**config.mk**
```make
export PLATFORM = asap7
export DESIGN_NAME = dp_ram_stream_reader_flat
export DESIGN_NICKNAME = d
export VERILOG_FILES = /design/src/rtl/dp_ram_pkg.sv /design/src/rtl/dp_ram_stream_reader_if.sv /design/src/rtl/stream_skid_buf.sv /design/src/rtl/dp_ram_stream_reader.sv /design/src/flat_wrapper.sv
export SDC_FILE = /design/constraint.sdc
export NUM_CORES = 1
export LEC_CHECK = 0
export BUFFER_PORTS_ARGS = -buffer_cell BUFx2_ASAP7_75t_R
export CORE_ASPECT_RATIO = 1.4
export CORE_MARGIN = 2.5
export CORE_UTILIZATION = 47
export CORNER = TC
export CTS_BUF_LIST = BUFx8_ASAP7_75t_R BUFx16f_ASAP7_75t_R
export CTS_CLUSTER_SIZE = 30
export DETAILED_ROUTE_END_ITERATION = 7
export GPL_TIMING_DRIVEN = 0
export PLACE_DENSITY = 0.69
export SETUP_SLACK_MARGIN = 30.0
export SLEW_MARGIN = 20
export SYNTH_ARGS = -nofsm -noshare
export SYNTH_HDL_FRONTEND = slang
export SYNTH_SLANG_ARGS = --single-unit
```
**constraint.sdc**
```tcl
# times in ps, capacitances in fF
create_clock -name clk_i -period 280 [get_ports clk_i]
set_input_delay 28 -clock clk_i [delete_from_list [all_inputs] [get_ports clk_i]]
set_output_delay 28 -clock clk_i [all_outputs]
set_load 3 [all_outputs]
```
**src/rtl/dp_ram_pkg.sv**
```systemverilog
// Shared definitions for the single-clock dual-port RAM and its reader/writer engines.
// Holds the RAM read latency, default widths and the reader's state encoding.
package dp_ram_pkg;

    localparam int unsigned RamReadLatency = 1;
    localparam int unsigned DefAddrWidth   = 8;
    localparam int unsigned DefDataWidth   = 8;
    localparam int unsigned SkidDepth      = 2;

    typedef logic [1:0] rd_state_t;

    localparam rd_state_t StIdle  = 2'd0;
    localparam rd_state_t StRun   = 2'd1;
    localparam rd_state_t StDrain = 2'd2;

    // A new read may issue only if every word already owed to the buffer still fits
    // once this cycle's pop has been taken out.
    function automatic logic issue_allowed(input logic [1:0] count,
                                           input logic       pop,
                                           input logic       inflight);
        logic [2:0] load;
        load = 3'(count) - 3'(pop) + 3'(inflight);
        return load < 3'(SkidDepth);
    endfunction

endpackage

```
**src/rtl/dp_ram_stream_reader_if.sv**
```systemverilog
// Valid/ready stream carrying RAM words with a last-beat flag.
interface dp_ram_stream_reader_if #(
    parameter int unsigned DATA_WIDTH = dp_ram_pkg::DefDataWidth
);

    logic [DATA_WIDTH-1:0] m_data;
    logic                  m_valid;
    logic                  m_ready;
    logic                  m_last;

    modport master (
        output m_data,
        output m_valid,
        output m_last,
        input  m_ready
    );

    modport slave (
        input  m_data,
        input  m_valid,
        input  m_last,
        output m_ready
    );

endinterface

```
**src/rtl/stream_skid_buf.sv**
```systemverilog
// Two-entry valid/ready buffer. The writer must consult count_o before pushing;
// a push into a full buffer is not back-pressured.
module stream_skid_buf
    import dp_ram_pkg::*;
#(
    parameter int unsigned WIDTH = 9
) (
    input  logic             clk_i,
    input  logic             rst_ni,
    input  logic             flush_i,
    input  logic             in_valid_i,
    input  logic [WIDTH-1:0] in_data_i,
    output logic             out_valid_o,
    input  logic             out_ready_i,
    output logic [WIDTH-1:0] out_data_o,
    output logic [1:0]       count_o
);

    logic [WIDTH-1:0] mem_q [SkidDepth];
    logic             wr_ptr_q;
    logic             rd_ptr_q;
    logic [1:0]       count_q;
    logic [1:0]       count_d;
    logic             push;
    logic             pop;

    assign out_valid_o = (count_q != 2'd0);
    assign out_data_o  = mem_q[rd_ptr_q];
    assign count_o     = count_q;
    assign push        = in_valid_i & (count_q != 2'(SkidDepth));
    assign pop         = out_valid_o & out_ready_i;

    always_comb begin
        count_d = count_q;
        if (push && !pop) begin
            count_d = count_q + 2'd1;
        end else if (pop && !push) begin
            count_d = count_q - 2'd1;
        end
    end

    always_ff @(posedge clk_i or negedge rst_ni) begin
        if (!rst_ni) begin
            for (int i = 0; i < SkidDepth; i++) begin
                mem_q[i] <= '0;
            end
            wr_ptr_q <= 1'b0;
            rd_ptr_q <= 1'b0;
            count_q  <= 2'd0;
        end else if (flush_i) begin
            wr_ptr_q <= 1'b0;
            rd_ptr_q <= 1'b0;
            count_q  <= 2'd0;
        end else begin
            if (push) begin
                mem_q[wr_ptr_q] <= in_data_i;
                wr_ptr_q        <= ~wr_ptr_q;
            end
            if (pop) begin
                rd_ptr_q <= ~rd_ptr_q;
            end
            count_q <= count_d;
        end
    end

endmodule

```
**src/rtl/dp_ram_stream_reader.sv**
```systemverilog
// Read-side engine for the dual-port RAM: turns a {base, count} command into a
// valid/ready word stream with a last-beat flag, tolerating consumer backpressure.
module dp_ram_stream_reader
    import dp_ram_pkg::*;
#(
    parameter int unsigned DATA_WIDTH = DefDataWidth,
    parameter int unsigned ADDR_WIDTH = DefAddrWidth
) (
    input  logic                  clk_i,
    input  logic                  rst_ni,
    input  logic                  start_i,
    input  logic [ADDR_WIDTH-1:0] start_addr_i,
    input  logic [ADDR_WIDTH:0]   length_i,
    input  logic                  abort_i,
    output logic                  busy_o,
    output logic                  done_o,
    output logic [ADDR_WIDTH-1:0] ram_addr_o,
    input  logic [DATA_WIDTH-1:0] ram_do_i,
    dp_ram_stream_reader_if.master m_if
);

    localparam logic [ADDR_WIDTH:0] CntOne = {{ADDR_WIDTH{1'b0}}, 1'b1};

    rd_state_t             state_q, state_d;
    logic [ADDR_WIDTH-1:0] ram_addr_q, ram_addr_d;
    logic [ADDR_WIDTH:0]   issue_cnt_q, issue_cnt_d;
    logic [ADDR_WIDTH:0]   beat_cnt_q, beat_cnt_d;
    logic                  inflight_q, inflight_d;
    logic                  inflight_last_q, inflight_last_d;
    logic                  done_q, done_d;

    logic                  busy;
    logic                  issue;
    logic                  pop;
    logic                  final_hs;
    logic                  flush;
    logic                  buf_valid;
    logic [DATA_WIDTH:0]   buf_out;
    logic [1:0]            buf_count;

    assign busy     = (state_q != StIdle);
    assign pop      = buf_valid & m_if.m_ready;
    assign final_hs = pop & (beat_cnt_q == CntOne);
    // A final handshake racing an abort wins: the transfer counts as complete.
    assign flush    = abort_i & busy & ~final_hs;
    assign issue    = (state_q == StRun) & ~abort_i & issue_allowed(buf_count, pop, inflight_q);

    always_comb begin
        state_d         = state_q;
        ram_addr_d      = ram_addr_q;
        issue_cnt_d     = issue_cnt_q;
        beat_cnt_d      = beat_cnt_q;
        inflight_d      = issue;
        inflight_last_d = issue & (issue_cnt_q == CntOne);
        done_d          = 1'b0;

        if (issue) begin
            ram_addr_d  = ram_addr_q + 1'b1;
            issue_cnt_d = issue_cnt_q - CntOne;
        end
        if (pop) begin
            beat_cnt_d = beat_cnt_q - CntOne;
        end

        case (state_q)
            StIdle: begin
                if (start_i) begin
                    if (length_i == '0) begin
                        done_d = 1'b1;
                    end else begin
                        state_d     = StRun;
                        ram_addr_d  = start_addr_i;
                        issue_cnt_d = length_i;
                        beat_cnt_d  = length_i;
                    end
                end
            end
            StRun: begin
                if (issue && (issue_cnt_q == CntOne)) begin
                    state_d = StDrain;
                end
            end
            StDrain: begin
                if (final_hs) begin
                    state_d = StIdle;
                    done_d  = 1'b1;
                end
            end
            default: state_d = StIdle;
        endcase

        if (flush) begin
            state_d         = StIdle;
            inflight_d      = 1'b0;
            inflight_last_d = 1'b0;
        end
    end

    always_ff @(posedge clk_i or negedge rst_ni) begin
        if (!rst_ni) begin
            state_q         <= StIdle;
            ram_addr_q      <= '0;
            issue_cnt_q     <= '0;
            beat_cnt_q      <= '0;
            inflight_q      <= 1'b0;
            inflight_last_q <= 1'b0;
            done_q          <= 1'b0;
        end else begin
            state_q         <= state_d;
            ram_addr_q      <= ram_addr_d;
            issue_cnt_q     <= issue_cnt_d;
            beat_cnt_q      <= beat_cnt_d;
            inflight_q      <= inflight_d;
            inflight_last_q <= inflight_last_d;
            done_q          <= done_d;
        end
    end

    stream_skid_buf #(
        .WIDTH(DATA_WIDTH + 1)
    ) u_skid (
        .clk_i       (clk_i),
        .rst_ni      (rst_ni),
        .flush_i     (flush),
        .in_valid_i  (inflight_q),
        .in_data_i   ({inflight_last_q, ram_do_i}),
        .out_valid_o (buf_valid),
        .out_ready_i (m_if.m_ready),
        .out_data_o  (buf_out),
        .count_o     (buf_count)
    );

    assign busy_o      = busy;
    assign done_o      = done_q;
    assign ram_addr_o  = ram_addr_q;
    assign m_if.m_valid = buf_valid;
    assign m_if.m_data  = buf_out[DATA_WIDTH-1:0];
    assign m_if.m_last  = buf_valid & buf_out[DATA_WIDTH];

endmodule

```
**src/flat_wrapper.sv**
```systemverilog
// flat-port wrapper written by rule: the top's interface ports become plain ports
module dp_ram_stream_reader_flat import dp_ram_pkg::*;
#(
    parameter int unsigned DATA_WIDTH = DefDataWidth,
    parameter int unsigned ADDR_WIDTH = DefAddrWidth
)
  (clk_i, rst_ni, start_i, start_addr_i, length_i, abort_i, busy_o, done_o, ram_addr_o, ram_do_i, m_if_m_data, m_if_m_valid, m_if_m_last, m_if_m_ready);
  dp_ram_stream_reader_if #(.DATA_WIDTH(DATA_WIDTH)) m_if_i ();
  input  logic clk_i;
  input  logic rst_ni;
  input  logic start_i;
  input  logic [ADDR_WIDTH-1:0] start_addr_i;
  input  logic [ADDR_WIDTH:0] length_i;
  input  logic abort_i;
  output logic busy_o;
  output logic done_o;
  output logic [ADDR_WIDTH-1:0] ram_addr_o;
  input  logic [DATA_WIDTH-1:0] ram_do_i;
  output wire logic [$bits(m_if_i.m_data)-1:0] m_if_m_data;
  output wire logic [$bits(m_if_i.m_valid)-1:0] m_if_m_valid;
  output wire logic [$bits(m_if_i.m_last)-1:0] m_if_m_last;
  input wire logic [$bits(m_if_i.m_ready)-1:0] m_if_m_ready;
  assign m_if_m_data = m_if_i.m_data;
  assign m_if_m_valid = m_if_i.m_valid;
  assign m_if_m_last = m_if_i.m_last;
  assign m_if_i.m_ready = m_if_m_ready;
  dp_ram_stream_reader #(.DATA_WIDTH(DATA_WIDTH), .ADDR_WIDTH(ADDR_WIDTH)) u_core (.clk_i(clk_i), .rst_ni(rst_ni), .start_i(start_i), .start_addr_i(start_addr_i), .length_i(length_i), .abort_i(abort_i), .busy_o(busy_o), .done_o(done_o), .ram_addr_o(ram_addr_o), .ram_do_i(ram_do_i), .m_if(m_if_i));
endmodule
```
==> results of run 1 <==
-- registers in the layout (all words and copies together) (netlist names) --
register                flops
u_core.beat_cnt_q           9
u_core.done_o               1
u_core.inflight_last_q      1
u_core.inflight_q           1
u_core.issue_cnt_q          9
u_core.ram_addr_o           8
u_core.state_q              2
u_core.u_skid.count_o       2
u_core.u_skid.mem_q        18
u_core.u_skid.rd_ptr_q      1
u_core.u_skid.wr_ptr_q      1
-- cells in the mapped netlist (2+ instances only) --
| cell type | instances | area share |
|---|---|---|
| OR3x1 | 5 | 0.010 |
| DFFASRHQNx1 | 53 | 0.46 |
| AND4x1 | 9 | 0.021 |
| AND2x2 | 14 | 0.028 |
| OR4x1 | 2 | 0.0046 |
| AND4x2 | 3 | 0.0080 |
| OR2x2 | 2 | 0.0040 |
| BUFx2 | 9 | 0.015 |
| OA21x2 | 11 | 0.026 |
| BUFx6f | 4 | 0.013 |
| AO21x1 | 29 | 0.058 |
| AOI21x1 | 4 | 0.011 |
| AND3x1 | 44 | 0.088 |
| XNOR2x2 | 23 | 0.084 |
| NOR2x1 | 8 | 0.016 |
| AND5x1 | 4 | 0.011 |
| NAND2x1 | 16 | 0.032 |
| INVx1 | 38 | 0.038 |
| AO32x1 | 3 | 0.0080 |
| AO21x2 | 13 | 0.030 |
| AO221x1 | 3 | 0.010 |
-- what timing repair did --
item	CTS	global route
setup buffers	13	8
hold buffers	2	2
gates cloned	2	1
hold endpoints to repair	2	6
pin swaps	13	11
resized for setup	27	18
endpoints found under the setup margin	53	58
-- kinds of logic (layout without fill, tap and decap cells) --
group                  count (synthesis)  after routing  share of synthesized area
AND/OR/NAND/NOR                      111            113                     0.2345
flip-flops                            53             53                     0.4577
buffers and inverters                 52            137                    0.06808
other                                  1             53                  0.0009963
AO/OA/AOI/OAI                         67             67                     0.1548
XOR/XNOR                              23             23                    0.08403
-- worst register-to-register path, stage by stage, from the launching register on --
cell	delay (ps)
DFFASRHQNx1	76
BUFx3	28
AO21x1	17
AND4x2	44
BUFx6f	24
AND5x2	33
XNOR2x2	35
AO21x1	21
-- power breakdown --
| part | total, mW | internal [mW] | switching, mW |
|---|---|---|---|
| Combinational | 0.635 | 0.364 | 0.271 |
| Clock | 0.142 | 0.0648 | 0.0772 |
| Sequential | 0.438 | 0.350 | 0.0876 |
-- final timing paths --
check                                          to  cells after the start                      from
min in group asynchronous    u_core.ram_addr_o[2]                      3                    rst_ni
max reg2reg                  u_core.ram_addr_o[5]                      7  u_core.u_skid.count_o[1]
min                         u_core.issue_cnt_q[1]                      2               length_i[1]
max in group asynchronous    u_core.beat_cnt_q[3]                      4                    rst_ni
max                          u_core.ram_addr_o[5]                      7  u_core.u_skid.count_o[1]
min reg2reg                u_core.u_skid.mem_q[8]                      1    u_core.u_skid.mem_q[8]
-- area by class of cell --
type	count	area, µm²
clock inverter	3	0.2041
timing repair buffer	77	7.144
tap	82	2.391
multi-input combinational	203	22.53
buffer	14	1.793
fill	520	30.66
sequential	53	20.09
clock buffer	5	0.8748
inverter	38	1.662
tie	53	2.318
-- routing by layer --
layer | up-vias | wire length, µm
M6 | 0 | 0
M4 | 28 | 80
M7 | - | 0
M1 | 1267 | -
M2 | 1780 | 346
M5 | 0 | 43
M3 | 142 | 517
-- stage by stage --
step,setup slack (ps),instances
4_1_cts,-1.423,515
5_1_grt,-7.490,528
2_1_floorplan,5.709,359
3_3_place_gp,-14.08,490
3_5_place_dp,-19.16,490
6_report,-3.674,528
==> metrics.md, run 1 <==
| Metric | Value |
|---|---|
| Crit path kind | `reg2reg` |
| Register area share after synthesis | `0.4577` |
| Maximum vdd drop | `about 7000 µV` |
| Share of cells above drive strength 1 | `0.4148` |
| Leak | `43.94 nW` |
| Mapped cell area | `approximately 44 µm²` |
| GR Util M4 | `0.01966` |
| DRC | `0` |
| Failing checks | `setup timing` |
| DRT Wirelength | `988 µm` |
| Clock sinks | `53` |
| Layer with the highest usage | `M3` |
| DR vias/cell | `6.093` |
| Die H | `16.44 µm` |
| Worst-path clk slew | `21 ps` |
| Ant. Diodes | `0` |
| Asr flop ratio synth | `1.000` |
| CP Cell Sequence | `BUFx3 > AO21x1 > AND4x2 > BUFx6f > AND5x2 > XNOR2x2 > AO21x1` |
| CP arrival | `around 330 ps` |
| Hold Violations, Final | `0` |
| Yosys reg bits | `53` |
| Nets | `475` |
| Relative slew slack | `0.8083` |
| GRT Residual Overflow | `0` |
| Final worst slack | `-3.674 ps` |
| Overall power | `1.215 mW` |
| M3 Resource Use GR | `0.1177` |
| GP Congestion | `0.5435` |
| Detail Route Antenna Nets | `0` |
| Hold_ws | `around 1.2 ps` |
| Worst path max stage delay | `76 ps` |
| Post-route minimum period | `283.7 ps` |
| Clock buffer depth | `2` |
| CTS root buffer | `BUFx8` |
| Setup TNS | `-24.69 ps` |
| Initial Util | `0.4896` |
| CP endpoint kind | `flop` |
| CTS tree | `done` |
| Count of cell types in the netlist | `31` |
| Synthesized instance count | `307` |
| CP max FO | `5` |
| Clk_skew | `3.677 ps` |
| Cell area after placement | `52.60 µm²` |
| Num CTS Buffers | `5` |
| Crit path max-delay family | `simple AND/OR/NAND/NOR gates` |
| Max-Cap Viols | `0` |
| Die Area | `216.4 µm²` |
| F_max | `3525 MHz` |
| Initial DRT Pass Iterations | `3` |
| Finish-stage setup viols | `9` |
| Layout area overhead | `34.41%` |
| Ports | `50` |
| Htree depth | `2` |
| IO Port Bufs | `49` |
| Row cnt | `41` |
| CP max stage cell | `DFFASRHQNx1` |
| CP bufs+invs | `2` |
| M2 GRT Util | `0.1054` |
| DP Wirelength | `a little over 700 µm` |
| Nature of the critical path startpoint | `flop` |
| Later-pin clock latency in the skew report | `52 ps` |
| Core area | `89.67 µm²` |
| Top FF cell, synth | `DFFASRHQNx1` |
| Layout Utilization | `0.6580` |
| Synth warnings | `1` |
| CP dominant cell by count | `AO21x1` |
| Max Transition Viols Final | `0` |
| Mean Syn Cell Area | `0.1430 µm²` |
| Overall die width | `13.17 µm` |
| Worst hold path type | `in2reg` |
| Vias in the first global route | `approximately 3000` |
| Pwr Density | `just over 20000 nW/µm²` |
| Most frequent cells in the layout | `BUFx2 (53), DFFASRHQNx1 (53), TIEHIx1 (53)` |
| Drt wl/cell | `1.871 µm` |
| Final Instance Area | `59.01 µm²` |
| Outcome | `finished with violations` |
| GRT Util Overall | `0.05403` |
| First-pass GRT wire length | `1.512 mm` |
| Final cycle utilization of the critical path | `1.013` |
| Setup repair after global routing missed its margin | `true` |
| Routed vias | `3217` |
| Crit path required time | `approximately 320 ps` |
| R2R setup slack | `-4 ps` |
| Largest net degree at the start of global routing | `54` |
| Slew @ Worst Pin | `roughly 61 ps` |
| Initial drt markers | `38` |
No activity file was read; power rests on OpenSTA's default activity.
==> run 2, diff against run 1 <==
Settings changed: CORE_UTILIZATION 47 to 35, PLACE_DENSITY 0.69 to default.
==> run 2 against run 1 <==
Via count rose by 1.4%. Routed wire length rose by 2.5%. Highest routed layer unchanged. The run now ends clean. Clock power fell by 6%. Clock skew fell by 0.19 ps. Clock-buffer cell count did not move. Sequential power fell by 1%. Die area rose by 22%. First-iteration DRC count rose by 74%. Power rose by 0.82%. Sequential share of layout area fell by 0.18 points. Utilization fell by 17 points. Critical path depth did not move.
==> metrics.md, run 2 (synthesis results as in run 1) <==
| Metric | Value |
|---|---|
| Htree depth | `2` |
| Relative slew slack | `0.8051` |
| Reg2reg start | `u_core.u_skid.count_o[1]` |
| Row cnt | `48` |
| Vias in the first global route | `2982` |
| Overall die width | `approximately 14 µm` |
| Slew @ Worst Pin | `62.35 ps` |
| Ant. Diodes | `0` |
| Setup TNS | `0 ps` |
| Clk_skew | `~3.5 ps` |
| Initial drt markers | `66` |
| DRT Wirelength | `about 1.0 mm` |
| Leak | `43.77 nW` |
| Crit path max-delay family | `flip-flops` |
| Layout Utilization | `0.4871` |
| Initial Util | `0.3605` |
| Layer with the highest usage | `M2` |
| CP max stage cell | `DFFASRHQNx1` |
| Maximum vdd drop | `about 5600 µV` |
| Most flops, register | `u_core.u_skid.mem_q` |
| Initial DRT Pass Iterations | `4` |
| CP endpoint kind | `flop` |
| Share of cells above drive strength 1 | `0.4013` |
| CTS tree | `done` |
| Crit path kind | `reg2reg` |
| R2R setup slack | `0.1 ps` |
| Hold Violations, Final | `0` |
| Post-route minimum period | `roughly 280 ps` |
| Layout area overhead | `35.11%` |
| Pwr Density | `20650 nW/µm²` |
| First-pass GRT wire length | `roughly 1.6 mm` |
| Filler Cell Count | `661` |
| CP max FO | `5` |
| Clock sinks | `53` |
| Later-pin clock latency in the skew report | `roughly 50 ps` |
| GRT Util Overall | `0.04526` |
| Most frequent cells in the layout | `DFFASRHQNx1 (53), TIEHIx1 (53), BUFx2 (52)` |
| DR vias/cell | `roughly 6` |
| Max-Cap Viols | `0` |
| GP Congestion | `about 0.52` |
| Crit path from | `u_core.u_skid.count_o[1]` |
| CP arrival | `between 300 and 400 ps` |
| CTS root buffer | `BUFx8` |
| GR Util M4 | `0.02151` |
| CP bufs+invs | `2` |
| M3 Resource Use GR | `0.09120` |
| Nature of the critical path startpoint | `flop` |
| DP Wirelength | `735.3 µm` |
| Largest net degree at the start of global routing | `54` |
| Ports | `50` |
| Crit path required time | `324 ps` |
| F_max | `3573 MHz` |
| Hold_sp | `length_i[1]` |
| Max Transition Viols Final | `0` |
| CP dominant cell by count | `AO21x1` |
| Setup repair after global routing missed its margin | `true` |
| Drt wl/cell | `about 1.9 µm` |
| Detail Route Antenna Nets | `0` |
| Biggest regs | `u_core.u_skid.mem_q: 18 flops, u_core.beat_cnt_q: 9 flops, u_core.issue_cnt_q: 9 flops` |
| Num CTS Buffers | `5` |
| DRC | `0` |
| Worst path max stage delay | `roughly 74 ps` |
| Max reg flops | `18` |
| M2 GRT Util | `0.09392` |
| Worst-path clk slew | `18 ps` |
| Finish-stage setup viols | `0` |
| Die Area | `264.0 µm²` |
| Core area | `121.8 µm²` |
| Clock buffer depth | `2` |
| Worst hold path type | `in2reg` |
| Multi-input logic area | `22.19 µm²` |
| Die H | `18.25 µm` |
| GRT Residual Overflow | `0` |
| CP Cell Sequence | `BUFx3 > AO21x1 > AND4x2 > BUFx4f > AND2x4 > XNOR2x2 > AO21x1` |
| IO Port Bufs | `49` |
| Nets | `475` |
| Final cycle utilization of the critical path | `0.9995` |
| Register cell area after layout | `~20 µm²` |
| Outcome | `finished, final reports clean` |
| Routed vias | `around 3300` |
==> run 2: changes by cell type in the layout (fill, tap and decap cells not counted), moves of 2 or more <==
cell,before,now
AND3x1,37,40
BUFx3,22,18
BUFx6f,10,15
AND3x4,5,3
INVx1,38,41
INVx2,2,0
==> run 2: final cells by class <==
| type | instances | area share |
|---|---|---|
| Tap cell | 96 | 0.04720 |
| Inverter | 38 | 0.02802 |
| Clock buffer | 5 | 0.01475 |
| Clock inverter | 3 | 0.002212 |
| Timing Repair Buffer | 78 | 0.1261 |
| Multi-Input combinational cell | 202 | 0.3741 |
| Tie cell | 53 | 0.03909 |
| Sequential cell | 53 | 0.3387 |
| Buffer | 14 | 0.02974 |
==> run 2: worst paths after layout <==
check	to	cells past startpoint
max	u_core.issue_cnt_q[0]	7
min	u_core.issue_cnt_q[1]	2
max reg2reg	u_core.issue_cnt_q[0]	7
min reg2reg	u_core.u_skid.mem_q[8]	1
max in group asynchronous	u_core.u_skid.mem_q[11]	4
min in group asynchronous	u_core.u_skid.mem_q[8]	3
==> run 2: metrics by stage <==
step | cell area (µm²) | power [mW] | instances | worst slack (ps) | hold slack [ps]
after detailed placement | 53.01 | 0.9840 | 504 | -20.42 | 44.93
after global routing | 59.31 | 1.273 | 542 | -7.614 | 4.292
final | 59.31 | 1.225 | 542 | 0.1435 | 5.016
after floorplan | 46.64 | 0.8725 | 359 | 5.709 | 6.837
after CTS | 57.49 | 1.195 | 533 | 0.1609 | 3.968
after global placement | 53.01 | 0.9796 | 504 | -14.73 | 45.28
==> run 2: per-layer routing <==
metal | wire [µm] | part of all wire
M6 | 0 | 0
M7 | 0 | 0
M2 | 376 | 0.37
M3 | 516 | 0.51
M4 | 92 | 0.091
M5 | 28 | 0.028
==> run 2: timing repair <==
action	in CTS	in global routing
cloned	3	0
pin swaps	22	15
hold endpoints to repair	2	13
endpoints found under the setup margin	52	57
hold buffers	2	3
setup buffers	16	4
resized for setup	29	23
==> run 2: power by group <==
| group | switching [mW] | internal [mW] | total (mW) |
|---|---|---|---|
| clock network | 0.0707 | 0.0632 | 0.134 |
| registers | 0.0822 | 0.350 | 0.433 |
| logic | 0.279 | 0.379 | 0.658 |
| total | 0.432 | 0.793 | 1.22 |
==> run 2: worst reg2reg max path: cells and delay by family (launching register included) <==
family | cells | stage delay, ps
simple gates | 2 | 71
flops | 1 | 74
buf+inv | 2 | 56
compound gates | 2 | 37
xor+xnor | 1 | 37
==> run 3, diff against run 2 <==
--- a/config.mk
+++ b/config.mk
@@ -17,3 +17,2 @@
 export SETUP_SLACK_MARGIN = 30.0
-export SLEW_MARGIN = 20
 export SYNTH_ARGS = -nofsm -noshare
--- a/constraint.sdc
+++ b/constraint.sdc
@@ -4,2 +4,2 @@
 set_output_delay 28 -clock clk_i [all_outputs]
-set_load 3 [all_outputs]
+set_load 10 [all_outputs]
==> run 3 against run 2 <==
Clock power rose by 13%. Setup slack improved by 9.1 ps. Sequential share of layout area fell by 0.70 points. Clock skew fell by 0.27 ps. Cell area rose by 2.1%. Register-to-register slack improved by 9 ps. Via count fell by 1.2%. Die area did not move. Highest routed layer unchanged.
==> metrics.md, run 3 (synthesis results as in run 1) <==
| Metric | Value |
|---|---|
| Outcome | `finished, final reports clean` |
| DR vias/cell | `between 5 and 6` |
| DRC | `0` |
| Layout Utilization | `0.4974` |
| GRT Residual Overflow | `0` |
| Hold_ws | `approximately 4.3 ps` |
| Largest net degree at the start of global routing | `54` |
| Nets | `477` |
| Maximum vdd drop | `6797 µV` |
| Nature of the critical path startpoint | `flop` |
| F_max | `3693 MHz` |
| Initial drt markers | `68` |
| CP arrival | `303 ps` |
| IO Port Bufs | `49` |
| Hold Violations, Final | `0` |
| GRT Util Overall | `0.04576` |
| Clock buffer depth | `2` |
| DP Wirelength | `~750 µm` |
| Worst-path clk slew | `20 ps` |
| GP Congestion | `0.5112` |
| Detail Route Antenna Nets | `0` |
| Final worst slack | `9.236 ps` |
| Row cnt | `48` |
| CP max FO | `10` |
| Die H | `18.25 µm` |
| Placed Cells | `roughly 500` |
| Crit path required time | `312 ps` |
| Final cycle utilization of the critical path | `0.9670` |
| Crit path kind | `reg2reg` |
| Layout area overhead | `37.96%` |
| CP Cell Sequence | `BUFx3 > NAND2x2 > AND4x2 > AO221x1 > BUFx6f > BUFx12f > AND3x1 > AO21x2` |
| Clock sinks | `53` |
| Later-pin clock latency in the skew report | `50 ps` |
| Biggest regs | `u_core.u_skid.mem_q: 18 flops, u_core.beat_cnt_q: 9 flops, u_core.issue_cnt_q: 9 flops` |
| Initial Util | `0.3605` |
| Clk_skew | `3.220 ps` |
| Finish-stage setup viols | `0` |
| Share of cells above drive strength 1 | `0.4353` |
| Filler Cell Count | `669` |
| CP max stage cell | `DFFASRHQNx1` |
| Fin cells | `544` |
| Core area | `121.8 µm²` |
| Final Instance Area | `approximately 60 µm²` |
| Leak | `45.95 nW` |
| Setup repair after global routing missed its margin | `true` |
| Relative slew slack | `0.2336` |
| Worst hold path type | `in2reg` |
| Num CTS Buffers | `5` |
| CTS root buffer | `BUFx8` |
| CTS tree | `done` |
| DRT Wirelength | `just over 1 mm` |
| Vias in the first global route | `3113` |
| Pwr Density | `roughly 23000 nW/µm²` |
| CP endpoint kind | `flop` |
| Register cell area after layout | `20.09 µm²` |
| Worst path max stage delay | `roughly 57 ps` |
| Reg2Reg Depth | `8` |
| Setup TNS | `0 ps` |
| Max Transition Viols Final | `0` |
| Overall die width | `14.47 µm` |
| Pre-CTS setup slack | `-18.30 ps` |
| Ports | `50` |
| Max reg flops | `18` |
| WHS Path Cells | `2` |
| Htree depth | `2` |
| Cell area after placement | `about 53 µm²` |
| Initial DRT Pass Iterations | `3` |
| Post-route minimum period | `270.8 ps` |
| Most flops, register | `u_core.u_skid.mem_q` |
| Ant. Diodes | `0` |
| Overall power | `1.416 mW` |
| Drt wl/cell | `1.879 µm` |
| Routed vias | `between 3000 and 4000` |
| Most frequent cells in the layout | `DFFASRHQNx1 (53), TIEHIx1 (53), BUFx2 (45)` |
| Slew @ Worst Pin | `245.3 ps` |
| Die Area | `264.0 µm²` |
| First-pass GRT wire length | `1.577 mm` |
| Multi-input logic area | `22.83 µm²` |
| Max-Cap Viols | `0` |
-- run 3: layer usage --
layer | up-vias | global-route usage | routed length, µm
M1 | 1270 | - | -
M2 | 1804 | 0.08800 | 379
M3 | 126 | 0.09945 | 522
M4 | 21 | 0.02211 | 95
M5 | 0 | 0.01123 | 24
M6 | 0 | 0 | 0
M7 | - | 0 | 0
-- run 3: final timing paths --
path                                           end  slack [ps]                     start
setup / recovery           u_core.u_skid.mem_q[11]           9  u_core.u_skid.count_o[1]
hold / removal               u_core.issue_cnt_q[1]           4               length_i[1]
setup reg to reg           u_core.u_skid.mem_q[11]           9  u_core.u_skid.count_o[1]
hold reg to reg             u_core.u_skid.mem_q[8]          59    u_core.u_skid.mem_q[8]
max in group asynchronous     u_core.ram_addr_o[7]         205                    rst_ni
min in group asynchronous   u_core.u_skid.rd_ptr_q          21                    rst_ni
-- run 3: timing repair --
item / CTS / global route
gates cloned: 2 / 1
hold buffers: 2 / 0
endpoints found under the setup margin: 53 / 58
setup buffers: 17 / 10
pin swaps: 13 / 12
hold endpoints to repair: 2 / 0
resized for setup: 39 / 38
-- run 3: cell type report --
cell class / instances / share of cell area
multi-input combinational: 202 / 0.3770
clock buffer: 6 / 0.01733
inverter: 38 / 0.02768
tap: 96 / 0.04622
tie: 53 / 0.03828
buffer: 14 / 0.03274
timing repair buffer: 80 / 0.1264
sequential: 53 / 0.3317
clock inverter: 2 / 0.002648
-- run 3: power breakdown --
part	leakage (nW)	switching (mW)	total [mW]	internal, mW
clock network	1.61	0.0758	0.152	0.0763
registers	8.92	0.0881	0.439	0.350
logic	35.4	0.409	0.825	0.416
total	46.0	0.573	1.42	0.843
-- run 3: worst max-delay path, delay by kind of cell, from the launching register on --
kind	cells	cell delay (ps)
and+or+nand+nor	3	79
DFF	1	57
AOI/OAI and AO/OA	2	46
buffers and inverters	3	68
